[config.mk]
export PLATFORM = asap7
export DESIGN_NAME = pc_redirect_ctrl
export DESIGN_NICKNAME = d
export VERILOG_FILES = /design/src/rtl/cpu_pkg.sv /design/src/rtl/hazard_detect.sv /design/src/rtl/pc_redirect_ctrl.sv
export SDC_FILE = /design/constraint.sdc
export NUM_CORES = 1
export LEC_CHECK = 0
export BUFFER_PORTS_ARGS = -buffer_cell BUFx2_ASAP7_75t_R
export CAP_MARGIN = 0
export CORE_MARGIN = 2
export CORE_UTILIZATION = 40
export CORNER = BC
export CTS_BUF_LIST = BUFx4_ASAP7_75t_R
export CTS_CLUSTER_SIZE = 40
export DETAILED_ROUTE_END_ITERATION = 8
export GPL_ROUTABILITY_DRIVEN = 0
export PLACE_DENSITY = 0.68
export SLEW_MARGIN = 0
export SYNTH_ARGS = -nofsm -noshare
export SYNTH_HDL_FRONTEND = slang
export SYNTH_HIERARCHICAL = 1
export SYNTH_MINIMUM_KEEP_SIZE = 0
export SYNTH_SLANG_ARGS = --single-unit
[constraint.sdc]
# times in ps, capacitances in fF
create_clock -name clk -period 250 [get_ports clk]
set_input_delay 25 -clock clk [delete_from_list [all_inputs] [get_ports clk]]
set_output_delay 25 -clock clk [all_outputs]
set_load 5 [all_outputs]
[src/rtl/cpu_pkg.sv]
// Shared front-end control definitions: PC redirect select encodings and
// the interrupt-acceptance FSM state type.
package cpu_pkg;

    localparam logic [2:0] PCSRC_EXC  = 3'b000;
    localparam logic [2:0] PCSRC_IRQ  = 3'b001;
    localparam logic [2:0] PCSRC_JIMM = 3'b010;
    localparam logic [2:0] PCSRC_JREG = 3'b011;
    localparam logic [2:0] PCSRC_SEQ  = 3'b100;

    typedef enum logic [1:0] {
        IDLE   = 2'd0,
        WAIT   = 2'd1,
        ENTER  = 2'd2,
        KERNEL = 2'd3
    } irq_state_e;

endpackage

[src/rtl/hazard_detect.sv]
// Load-use hazard detection between the EX load and the ID consumer.
// Kept standalone so the forwarding unit can share it.
module hazard_detect #(
    parameter int REG_W = 5
) (
    input  logic             ex_memread,
    input  logic [REG_W-1:0] ex_rt,
    input  logic [REG_W-1:0] id_rs,
    input  logic [REG_W-1:0] id_rt,
    input  logic             id_uses_rt,
    output logic             luh
);

    // Register zero is hardwired, so a load into it never creates a hazard.
    assign luh = ex_memread && (ex_rt != '0) &&
                 ((ex_rt == id_rs) || (id_uses_rt && (ex_rt == id_rt)));

endmodule

[src/rtl/pc_redirect_ctrl.sv]
// PC redirect arbitration for the IF/ID front end, with the interrupt
// acceptance FSM that only admits an IRQ at a safe point in user mode.
module pc_redirect_ctrl
    import cpu_pkg::*;
#(
    parameter int LAT_W = 8,
    parameter int REG_W = 5
) (
    input  logic             clk,
    input  logic             reset,
    input  logic             IRQ,
    input  logic             PC31,
    input  logic             id_undef,
    input  logic             id_jump_imm,
    input  logic             id_jump_reg,
    input  logic             id_branch_taken,
    input  logic [REG_W-1:0] id_rs,
    input  logic [REG_W-1:0] id_rt,
    input  logic             id_uses_rt,
    input  logic             ex_memread,
    input  logic [REG_W-1:0] ex_rt,
    output logic [2:0]       PCSrc,
    output logic             stall,
    output logic             isJump,
    output logic             isBranch,
    output logic             epc_we,
    output logic [LAT_W-1:0] irq_latency
);

    irq_state_e       state_q;
    logic             shadow_q;
    logic [LAT_W-1:0] lat_q;

    logic luh;
    logic exc;
    logic irq_fire;
    logic irq_ok;

    hazard_detect #(.REG_W(REG_W)) u_hazard (
        .ex_memread (ex_memread),
        .ex_rt      (ex_rt),
        .id_rs      (id_rs),
        .id_rt      (id_rt),
        .id_uses_rt (id_uses_rt),
        .luh        (luh)
    );

    // Undefined instructions in kernel mode are ignored rather than trapped.
    assign exc      = id_undef && !PC31;
    assign irq_fire = (state_q == ENTER) && !PC31;

    assign irq_ok = IRQ && !PC31 && !shadow_q && !luh && !id_undef &&
                    !id_jump_imm && !id_jump_reg && !id_branch_taken;

    always_comb begin
        PCSrc    = PCSRC_SEQ;
        stall    = 1'b0;
        isJump   = 1'b0;
        isBranch = 1'b0;
        epc_we   = 1'b0;
        if (exc) begin
            PCSrc  = PCSRC_EXC;
            epc_we = 1'b1;
        end else if (irq_fire) begin
            PCSrc  = PCSRC_IRQ;
            epc_we = 1'b1;
        end else if (luh) begin
            stall = 1'b1;
        end else if (id_jump_reg) begin
            PCSrc  = PCSRC_JREG;
            isJump = 1'b1;
        end else if (id_jump_imm) begin
            PCSrc  = PCSRC_JIMM;
            isJump = 1'b1;
        end else if (id_branch_taken) begin
            isBranch = 1'b1;
        end
    end

    assign irq_latency = lat_q;

    always_ff @(posedge clk or posedge reset) begin
        if (reset) begin
            state_q  <= IDLE;
            shadow_q <= 1'b0;
            lat_q    <= '0;
        end else begin
            shadow_q <= isJump || isBranch || exc;
            case (state_q)
                IDLE: begin
                    if (IRQ && !PC31) begin
                        state_q <= WAIT;
                        lat_q   <= '0;
                    end
                end
                WAIT: begin
                    if (!(&lat_q)) lat_q <= lat_q + LAT_W'(1);
                    if (!IRQ || PC31)  state_q <= IDLE;
                    else if (irq_ok)   state_q <= ENTER;
                end
                // A colliding exception defers entry; once PC31 is set the entry is dropped.
                ENTER: begin
                    if (!exc) state_q <= KERNEL;
                end
                KERNEL: begin
                    if (!PC31) state_q <= IDLE;
                end
                default: state_q <= IDLE;
            endcase
        end
    end

endmodule

==> out/summary.txt, run 1 <==
run status - finished clean
unique cell type count in the Yosys netlist - 26
y dimension of the die - 9.79 um
highest ir drop seen on vdd - 6610 uV
fraction of layout instances using a drive strength above 1 - 42.7%
max-slew violation total from the final report - 0
Post-Route Hold Slack - 3.50 ps
internal cell power - 0.140 mW
leakage power of the design - 9.90 nW
Vias per Instance - 5.82
Max-cap violations - 0
TritonCTS clock tree - built
Routed Antenna Nets - 0
CTS H-Tree Depth - 1
maximum achievable frequency - 4460 MHz
final WL - 318 um
synthesized instance count - 107
leading cell types in the layout, fill and taps excluded - 39 x BUFx2_ASAP7_75t_R, 18 x INVx1_ASAP7_75t_R, 11 x DFFASRHQNx1_ASAP7_75t_R, 11 x TIEHIx1_ASAP7_75t_R, 8 x AND3x1_ASAP7_75t_R
final-report setup violation count - 0
RSZ-0062 raised after global routing - false
proportion of power drawn by combinational gates - 43.7%
net switching fraction of the power - 39.6%
Global Route Usage Sum - 3.99%
NetSw - 0.0916 mW
Crit path largest cell delay - 55 ps
detailed-route via count - 1,146
TritonCTS buffer count - 3
number of cells upsized or downsized after cts - 0
post-detailed-route wirelength per cell - 1.61 um
Slew HR - 77.3%
cell class contributing the biggest share of worst-path delay - flip-flops
synthesis-to-finish area growth - 34.1%
Sequential Power Share - 30.2%
CTS clk-pin slew, worst paths - 12 ps
Detail Route M4 WL - 33 um
detailed router's first-iteration violation count - 26
DIE AREA - 95.8 um2
number of nets at the end of the flow - 183
fraction of the yosys area taken by sequential cells - 31.1%
Inserted Diodes - 0
number of storage elements in the synthesis netlist - 11
FP Rows - 20
post-synthesis instance area - 13.4 um2
Post-CTS Hold Fix Bufs - 0
average size of a mapped cell - 0.125 um2
list of cells traversed by the critical path - INVx1 > AO21x1 > NAND2x1 > AND4x1 > BUFx2
final cycle utilization of the critical path - 89.7%
most common cell after layout, fill and taps aside - BUFx2_ASAP7_75t_R
register-to-register path setup slack - 53 ps
detailed-route DRC error count - 0
sinks on the clock net - 11
Critical Path Start Type - register
Fin. Hold Viols - 0
required time worst endpoint - 225 ps
Setup Skew - 1.21 ps
post-CTS setup buffer count - 0
HPWL Detailed - 275 um
starting utilization of the core area - 43.3%
combined buffer and inverter count along the critical path - 2
critical path data arrival time - 199 ps
Top-Level Pins - 40
shortest period the worst path allows - 224 ps
clock network fraction of total power - 26.1%
pwr dens - 12,900 nW/um2
DRT M2 WL - 108 um
master cell of the clock root buffer - BUFx4_ASAP7_75t_R
wire length of the first global-routing pass - 499 um
Horiz. Die Dim - 9.79 um
Clk Latency, worst-skew pair - 36 ps
critical path class - register to output pin
GRT overflow - 0
critical path endpoint category - output pin
area of the core region - 30.9 um2
number of global-route vias before repair - 1,109
type of the tightest min-delay check - input pin to async pin
maximum fanout along the worst path - 6
maximum number of pins on one net before global-route repair - 12
transition time at the pin with the least slew margin - 72.7 ps
setup TNS after final layout - 0 ps
number of buffers added on ports - 39
critical path's slowest cell - DFFASRHQNx1_ASAP7_75t_R
maximum buffer depth of the clock tree - 2
detailed-routed wire length on M3 - 147 um
Synth warnings - 33
number of search-and-repair iterations in the first detailed-routing pass - 2
power by group through the flow:
stage	clock network [mW]	registers [mW]	logic (mW)
global placement	0	0.0710	0.100
finish	0.0603	0.0699	0.101
CTS	0.0612	0.0700	0.102
floorplan	0	0.0687	0.0777
detailed placement	0	0.0711	0.102
global route	0.0634	0.0712	0.105
final timing paths:
check                                from              to  depth (start not counted)
min in group clk                     PC31      state_q[1]                          3
hold / removal                      reset        shadow_q                          2
setup / recovery               state_q[1]        isBranch                          5
setup reg to reg           irq_latency[0]  irq_latency[1]                          4
max in group asynchronous           reset  irq_latency[2]                          2
hold reg to reg            irq_latency[2]  irq_latency[2]                          1
worst register-to-register path, delay by kind of cell, from the launching register on:
kind / cells / stage delay (ps)
simple gates: 2 / 76
compound gates: 2 / 50
flops: 1 / 57
metrics by stage:
step	area, um2	util, %	std cells	worst slack (ps)	power (mW)
floorplan	13.8	-	117	59.8	0.146
global placement	17.6	56.8	193	41.8	0.171
detailed placement	17.6	56.8	193	40.6	0.173
CTS	18.0	58.1	197	25.1	0.233
global route	18.0	58.1	197	18.7	0.240
finish	18.0	58.1	197	25.8	0.231
state kept, by name, indices dropped and copies added (netlist names):
| name | count |
|---|---|
| irq_latency | 8 |
| state_q | 2 |
| shadow_q | 1 |
cells by family after synthesis:
logic type	share of synthesized area (%)
AO/OA/AOI/OAI	21.0
XOR/XNOR	13.6
buffers and inverters	8.05
flip-flops	31.1
other	0.326
AND/OR/NAND/NOR	25.9
area by class of cell:
class                      instances  area [um2]
inverter                          18       0.787
clock buffer                       4       0.408
tap                               40        1.17
multi-input combinational         74        8.11
fill                             177        12.9
sequential                        11        4.17
tie                               11       0.481
timing repair buffer              39        2.84
routing by layer:
layer,vias up,GRT usage (%),part of all wire (%)
M5,0,3.04,8.8
M6,0,0,0
M1,444,-,-
M3,60,7.56,46
M4,27,2.33,10
M2,615,6.84,34
M7,-,0,0
synthesized netlist by cell type:
| cell | count | area (um2) |
|---|---|---|
| OAI21x1_ASAP7_75t_R | 5 | 0.583 |
| BUFx6f_ASAP7_75t_R | 1 | 0.146 |
| NOR2x1_ASAP7_75t_R | 6 | 0.525 |
| AND3x1_ASAP7_75t_R | 8 | 0.700 |
| TIEHIx1_ASAP7_75t_R | 1 | 0.0437 |
| OA211x2_ASAP7_75t_R | 3 | 0.350 |
| BUFx2_ASAP7_75t_R | 2 | 0.146 |
| OR5x1_ASAP7_75t_R | 1 | 0.117 |
| XNOR2x2_ASAP7_75t_R | 7 | 1.12 |
| XNOR2x1_ASAP7_75t_R | 4 | 0.700 |
| OAI22x1_ASAP7_75t_R | 1 | 0.146 |
| AOI21x1_ASAP7_75t_R | 4 | 0.467 |
| NAND2x1_ASAP7_75t_R | 5 | 0.437 |
| AND4x1_ASAP7_75t_R | 4 | 0.408 |
| AND5x1_ASAP7_75t_R | 1 | 0.117 |
| OR3x1_ASAP7_75t_R | 2 | 0.175 |
| OR4x1_ASAP7_75t_R | 3 | 0.306 |
| OR2x2_ASAP7_75t_R | 1 | 0.0875 |
| OR3x4_ASAP7_75t_R | 1 | 0.131 |
| OR4x2_ASAP7_75t_R | 1 | 0.117 |
| AND2x2_ASAP7_75t_R | 4 | 0.350 |
| INVx1_ASAP7_75t_R | 18 | 0.787 |
| DFFASRHQNx1_ASAP7_75t_R | 11 | 4.17 |
| AO32x1_ASAP7_75t_R | 1 | 0.117 |
| OA21x2_ASAP7_75t_R | 7 | 0.714 |
| AO21x1_ASAP7_75t_R | 5 | 0.437 |
(Power assumes the default switching activity.)
==> run 2, diff against run 1 <==
--- a/config.mk
+++ b/config.mk
@@ -14,6 +14,7 @@
 export CTS_CLUSTER_SIZE = 40
 export DETAILED_ROUTE_END_ITERATION = 8
 export GPL_ROUTABILITY_DRIVEN = 0
+export GPL_TIMING_DRIVEN = 0
 export PLACE_DENSITY = 0.68
 export SLEW_MARGIN = 0
 export SYNTH_ARGS = -nofsm -noshare
==> run 2 against run 1 <==
  * Utilization grew 0.94 points
  * First-iteration DRC count fell by 23%
  * Wire length is 2.8% lower
  * Cell area grew 1.6%
  * Cell count grew 1.5%
  * Sequential power fell by 2%
  * Sequential share of layout area down 0.37 points
  * Highest routed layer unchanged
==> out/summary.txt, run 2 (synthesis results as in run 1) <==
run status - finished clean
leakage power of the design - 10.1 nW
HPWL Detailed - 270 um
leading cell types in the layout, fill and taps excluded - 41 x BUFx2_ASAP7_75t_R, 18 x INVx1_ASAP7_75t_R, 11 x DFFASRHQNx1_ASAP7_75t_R, 11 x TIEHIx1_ASAP7_75t_R, 8 x AND3x1_ASAP7_75t_R
DIE AREA - 95.8 um2
TritonCTS buffer count - 3
Top-Level Pins - 40
area of the core region - 30.9 um2
final WL - 309 um
CTS H-Tree Depth - 1
Post-CTS Hold Fix Bufs - 0
fraction of layout instances using a drive strength above 1 - 43.8%
maximum achievable frequency - 4270 MHz
reg-to-reg critical path startpoint - irq_latency[0]
FP Rows - 20
Fin. Hold Viols - 0
master cell of the clock root buffer - BUFx4_ASAP7_75t_R
cells on worst reg2reg path - 5
setup TNS after final layout - 0 ps
proportion of power drawn by combinational gates - 44.9%
Slew HR - 78.1%
number of flip-flops in the largest register - 8
number of cells upsized or downsized after cts - 0
Sequential Power Share - 29.3%
number of global-route vias before repair - 1,118
final cycle utilization of the critical path - 93.7%
cell seen most often among critical-path stages - BUFx2_ASAP7_75t_R
clock network fraction of total power - 25.8%
required time worst endpoint - 225 ps
worst setup path start - state_q[1]
Finished Core Util - 59.1%
critical path's slowest cell - DFFASRHQNx1_ASAP7_75t_R
critical path endpoint category - output pin
register-to-register path setup slack - 58 ps
CTS clk-pin slew, worst paths - 12 ps
max-slew violation total from the final report - 0
Horiz. Die Dim - 9.79 um
shortest period the worst path allows - 234 ps
number of search-and-repair iterations in the first detailed-routing pass - 3
maximum fanout along the worst path - 6
final-report setup violation count - 0
list of cells traversed by the critical path - INVx1 > AO21x1 > NAND2x1 > AND3x1 > BUFx2 > BUFx2
detailed router's first-iteration violation count - 20
Crit path largest cell delay - 55 ps
Max-cap violations - 0
post-detailed-route wirelength per cell - 1.55 um
wire length of the first global-routing pass - 516 um
most common cell after layout, fill and taps aside - BUFx2_ASAP7_75t_R
TritonCTS clock tree - built
Vias per Instance - 5.61
type of the tightest min-delay check - input pin to async pin
net switching fraction of the power - 39.1%
Clk Latency, worst-skew pair - 36 ps
cell class contributing the biggest share of worst-path delay - flip-flops
starting utilization of the core area - 43.3%
critical path class - register to output pin
Total Power - 0.234 mW
detailed-route DRC error count - 0
combined buffer and inverter count along the critical path - 3
y dimension of the die - 9.79 um
critical path data arrival time - 209 ps
post-CTS setup buffer count - 0
Routed Antenna Nets - 0
sinks on the clock net - 11
Inserted Diodes - 0
RSZ-0062 raised after global routing - false
detailed-route via count - 1,122
synthesis-to-finish area growth - 36.2%
Critical R2R Capture - irq_latency[1]
Global Route Usage Sum - 4.13%
number of buffers added on ports - 39
Critical Path Start Type - register
highest ir drop seen on vdd - 7070 uV
maximum number of pins on one net before global-route repair - 12
pwr dens - 12,800 nW/um2
GRT overflow - 0
transition time at the pin with the least slew margin - 70.1 ps
Setup Skew - 1.13 ps
number of nets at the end of the flow - 186
internal cell power - 0.143 mW
NetSw - 0.0917 mW
maximum buffer depth of the clock tree - 2
==> run 2: cell types whose count changed in the layout (fill, tap and decap cells not counted), sizes merged <==
cell,before,now
BUF,43,46
==> run 2: power groups by stage <==
stage / combinational (mW) / clock [mW] / sequential [mW]
final: 0.105 / 0.0603 / 0.0687
after global routing: 0.110 / 0.0640 / 0.0695
after CTS: 0.106 / 0.0617 / 0.0688
after detailed placement: 0.106 / 0 / 0.0698
after global placement: 0.105 / 0 / 0.0696
after floorplan: 0.0777 / 0 / 0.0687
==> run 2: layer usage <==
metal / vias up / global-route usage [%] / routed length (um)
M4: 24 / 2.62 / 36
M2: 586 / 7.32 / 102
M5: 0 / 3.29 / 31
M6: 0 / 0 / 0
M7: - / 0 / 0
M1: 451 / - / -
M3: 61 / 7.37 / 138
==> run 2: per-stage QoR <==
stage               setup WS (ps)  hold WS [ps]  std cells  instance area, um2
floorplan                    59.8          24.6        117                13.8
detailed placement           39.4          41.7        196                17.8
CTS                          14.6          3.74        200                18.3
global route                 7.65          4.84        200                18.3
finish                       15.8          3.41        200                18.3
global placement             39.5          41.8        196                17.8
==> run 2: how the worst max path moves through the flow <==
stage / depth (start not counted) / slack (ps) / to
final: 6 / 16 / PCSrc[1]
after global routing: 6 / 8 / PCSrc[1]
after CTS: 6 / 15 / PCSrc[1]
after detailed placement: 9 / 39 / PCSrc[0]
after global placement: 9 / 40 / PCSrc[0]
after floorplan: 5 / 60 / PCSrc[1]
==> run 2: final cells by class <==
class                           count  area (um2)
Sequential cell                    11        4.17
Clock buffer                        4       0.408
Buffer                              3       0.292
Multi-Input combinational cell     74        8.11
Inverter                           18       0.787
Tap cell                           40        1.17
Fill cell                         189        12.7
Timing Repair Buffer               39        2.84
Tie cell                           11       0.481
==> run 2: worst reg2reg max path: stages, from the launching register on <==
cell,delay (ps)
DFFASRHQNx1_ASAP7_75t_R,57
OR4x2_ASAP7_75t_R,42
OR4x1_ASAP7_75t_R,34
AO21x1_ASAP7_75t_R,19
BUFx6f_ASAP7_75t_R,16
OAI22x1_ASAP7_75t_R,11
==> run 3, diff against run 2 <==
--- a/config.mk
+++ b/config.mk
@@ -5,6 +5,7 @@
 export SDC_FILE = /design/constraint.sdc
 export NUM_CORES = 1
 export LEC_CHECK = 0
+export ABC_AREA = 1
 export BUFFER_PORTS_ARGS = -buffer_cell BUFx2_ASAP7_75t_R
 export CAP_MARGIN = 0
 export CORE_MARGIN = 2
@@ -15,7 +16,7 @@
 export DETAILED_ROUTE_END_ITERATION = 8
 export GPL_ROUTABILITY_DRIVEN = 0
 export GPL_TIMING_DRIVEN = 0
-export PLACE_DENSITY = 0.68
+export PLACE_DENSITY = 0.66
 export SLEW_MARGIN = 0
 export SYNTH_ARGS = -nofsm -noshare
 export SYNTH_HDL_FRONTEND = slang
==> run 3 against run 2 <==
  * Critical path depth is 1 higher
  * Highest routed layer unchanged
  * Hold slack better by 0.15 ps
  * Cell count is 14% higher
  * Sequential cell count stayed put
  * Clock power is 1% lower
==> out/summary.txt, run 3 <==
fraction of layout instances using a drive strength above 1 - 39.9%
share of synthesized registers carrying an async set or reset - 100%
leading cell types in the layout, fill and taps excluded - 39 x BUFx2_ASAP7_75t_R, 18 x INVx1_ASAP7_75t_R, 17 x NAND2x1_ASAP7_75t_R, 17 x NOR2x1_ASAP7_75t_R, 12 x OAI21x1_ASAP7_75t_R
Top-Level Pins - 40
required time worst endpoint - 225 ps
leakage power of the design - 12.1 nW
number of search-and-repair iterations in the first detailed-routing pass - 2
synthesized instance count - 131
detailed-route DRC error count - 0
pwr dens - 23,000 nW/um2
detailed router's first-iteration violation count - 4
number of global-route vias before repair - 1,237
wire length of the first global-routing pass - 565 um
Inserted Diodes - 0
Critical Path Start Type - register
master cell of the clock root buffer - BUFx4_ASAP7_75t_R
post-placement cell count - 225
leading post-synthesis cells by instance count - 18 x INVx1_ASAP7_75t_R, 17 x NAND2x1_ASAP7_75t_R, 17 x NOR2x1_ASAP7_75t_R
critical path class - register to output pin
number of nets at the end of the flow - 209
setup slack after placement - 44.8 ps
Setup Skew - 1.33 ps
Max-cap violations - 0
Non-Filler Instances - 229
area of the core region - 39.2 um2
Fin. Hold Viols - 0
maximum fanout along the worst path - 7
unique cell type count in the Yosys netlist - 30
highest ir drop seen on vdd - 4170 uV
maximum achievable frequency - 4460 MHz
CTS H-Tree Depth - 1
post-CTS setup buffer count - 0
largest area contributor in the synthesized netlist - DFFASRHQNx1_ASAP7_75t_R
Routed Antenna Nets - 0
setup TNS after final layout - 0 ps
fraction of the yosys area taken by sequential cells - 25.4%
type of the tightest min-delay check - input pin to async pin
TritonCTS clock tree - built
sinks on the clock net - 11
most common cell after layout, fill and taps aside - BUFx2_ASAP7_75t_R
post-synth top area share - 25.4%
Total Power - 0.491 mW
starting utilization of the core area - 41.9%
synthesis-to-finish area growth - 30.2%
CTS clk-pin slew, worst paths - 11 ps
maximum number of pins on one net before global-route repair - 12
DIE AREA - 108 um2
least setup slack across all paths after layout - 26.0 ps
average size of a mapped cell - 0.125 um2
Horiz. Die Dim - 10.4 um
ys flop type - DFFASRHQNx1_ASAP7_75t_R
Finished Core Util - 54.5%
Post-CTS Hold Fix Bufs - 0
Vias per Instance - 5.21
number of storage elements in the synthesis netlist - 11
post-synthesis instance area - 16.4 um2
final cycle utilization of the critical path - 89.6%
number of cells upsized or downsized after cts - 0
Synth warnings - 33
critical path data arrival time - 199 ps
critical path endpoint category - output pin
largest cells by area after synthesis - DFFASRHQNx1_ASAP7_75t_R 25%, NAND2x1_ASAP7_75t_R 9.1%, NOR2x1_ASAP7_75t_R 9.1%
final WL - 336 um
TritonCTS buffer count - 3
detailed-route via count - 1,193
run status - finished clean
post-detailed-route wirelength per cell - 1.47 um
RSZ-0062 raised after global routing - false
Slew HR - 77.8%
FP Rows - 23
final-report setup violation count - 0
number of buffers added on ports - 38
most frequently used cell type in the post-synthesis netlist - INVx1_ASAP7_75t_R
maximum buffer depth of the clock tree - 2
Clk Latency, worst-skew pair - 36 ps
y dimension of the die - 10.4 um
GRT overflow - 0
HPWL Detailed - 305 um
shortest period the worst path allows - 224 ps
max-slew violation total from the final report - 0
transition time at the pin with the least slew margin - 71.2 ps
Global Route Usage Sum - 4.03%
number of flip-flops in the largest register - 8
==> run 3: layer usage <==
metal,track usage [%],share of wire (%),vias to the layer above,wire length [um]
M1,-,-,487,-
M2,7.42,36,627,121
M3,6.75,41,59,137
M4,3.15,14,20,48
M5,2.83,8.6,0,29
M6,0,0,0,0
M7,0,0,-,0
==> run 3: stage by stage <==
stage	hold WS, ps	area (um2)
after floorplan	24.6	16.9
after global placement	41.0	21.0
after detailed placement	41.2	21.0
after CTS	3.06	21.4
after global routing	4.23	21.4
final	3.56	21.4
==> run 3: final cells by class <==
class,count,area (um2)
Clock buffer,4,0.408
Fill cell,232,17.8
Multi-Input combinational cell,93,10.5
Sequential cell,11,4.17
Tie cell,11,0.481
Tap cell,46,1.34
Buffer,4,0.598
Inverter,22,1.12
Timing Repair Buffer,38,2.77
==> run 3: critical path: stages (launching register included) <==
cell	delay [ps]
DFFASRHQNx1_ASAP7_75t_R	48
BUFx12f_ASAP7_75t_R	20
NAND2x2_ASAP7_75t_R	12
AO21x2_ASAP7_75t_R	22
INVx4_ASAP7_75t_R	7
OR3x2_ASAP7_75t_R	27
INVx2_ASAP7_75t_R	6
BUFx2_ASAP7_75t_R	19
==> run 3: path summary, 6_finish.rpt <==
path	start	endpoint	slack [ps]	cells past startpoint
max	state_q[0]	isBranch	26	7
min	reset	irq_latency[7]	4	2
max reg2reg	state_q[0]	state_q[0]	88	8
min reg2reg	irq_latency[4]	irq_latency[4]	45	1
max in group asynchronous	reset	irq_latency[1]	233	2
min in group clk	PC31	shadow_q	12	3
==> run 3: power breakdown <==
part	internal [mW]	total, mW	switching (mW)	leakage, nW
logic	0.130	0.330	0.200	10.6
clock network	0.0379	0.0596	0.0216	0.304
registers	0.0787	0.102	0.0233	1.18
==> run 3: logic make-up (layout without fill, tap and decap cells) <==
kind of cell              count (synthesis)  count (layout)  share of synthesized area [%]
DFF                                      11              11                           25.4
xor gates and xnor gates                 13              13                           13.2
AOI/OAI and AO/OA                        25              25                           16.7
other                                     1              11                          0.266
and+or+nand+nor                          55              55                           34.0
buffers and inverters                    26              68                           10.5
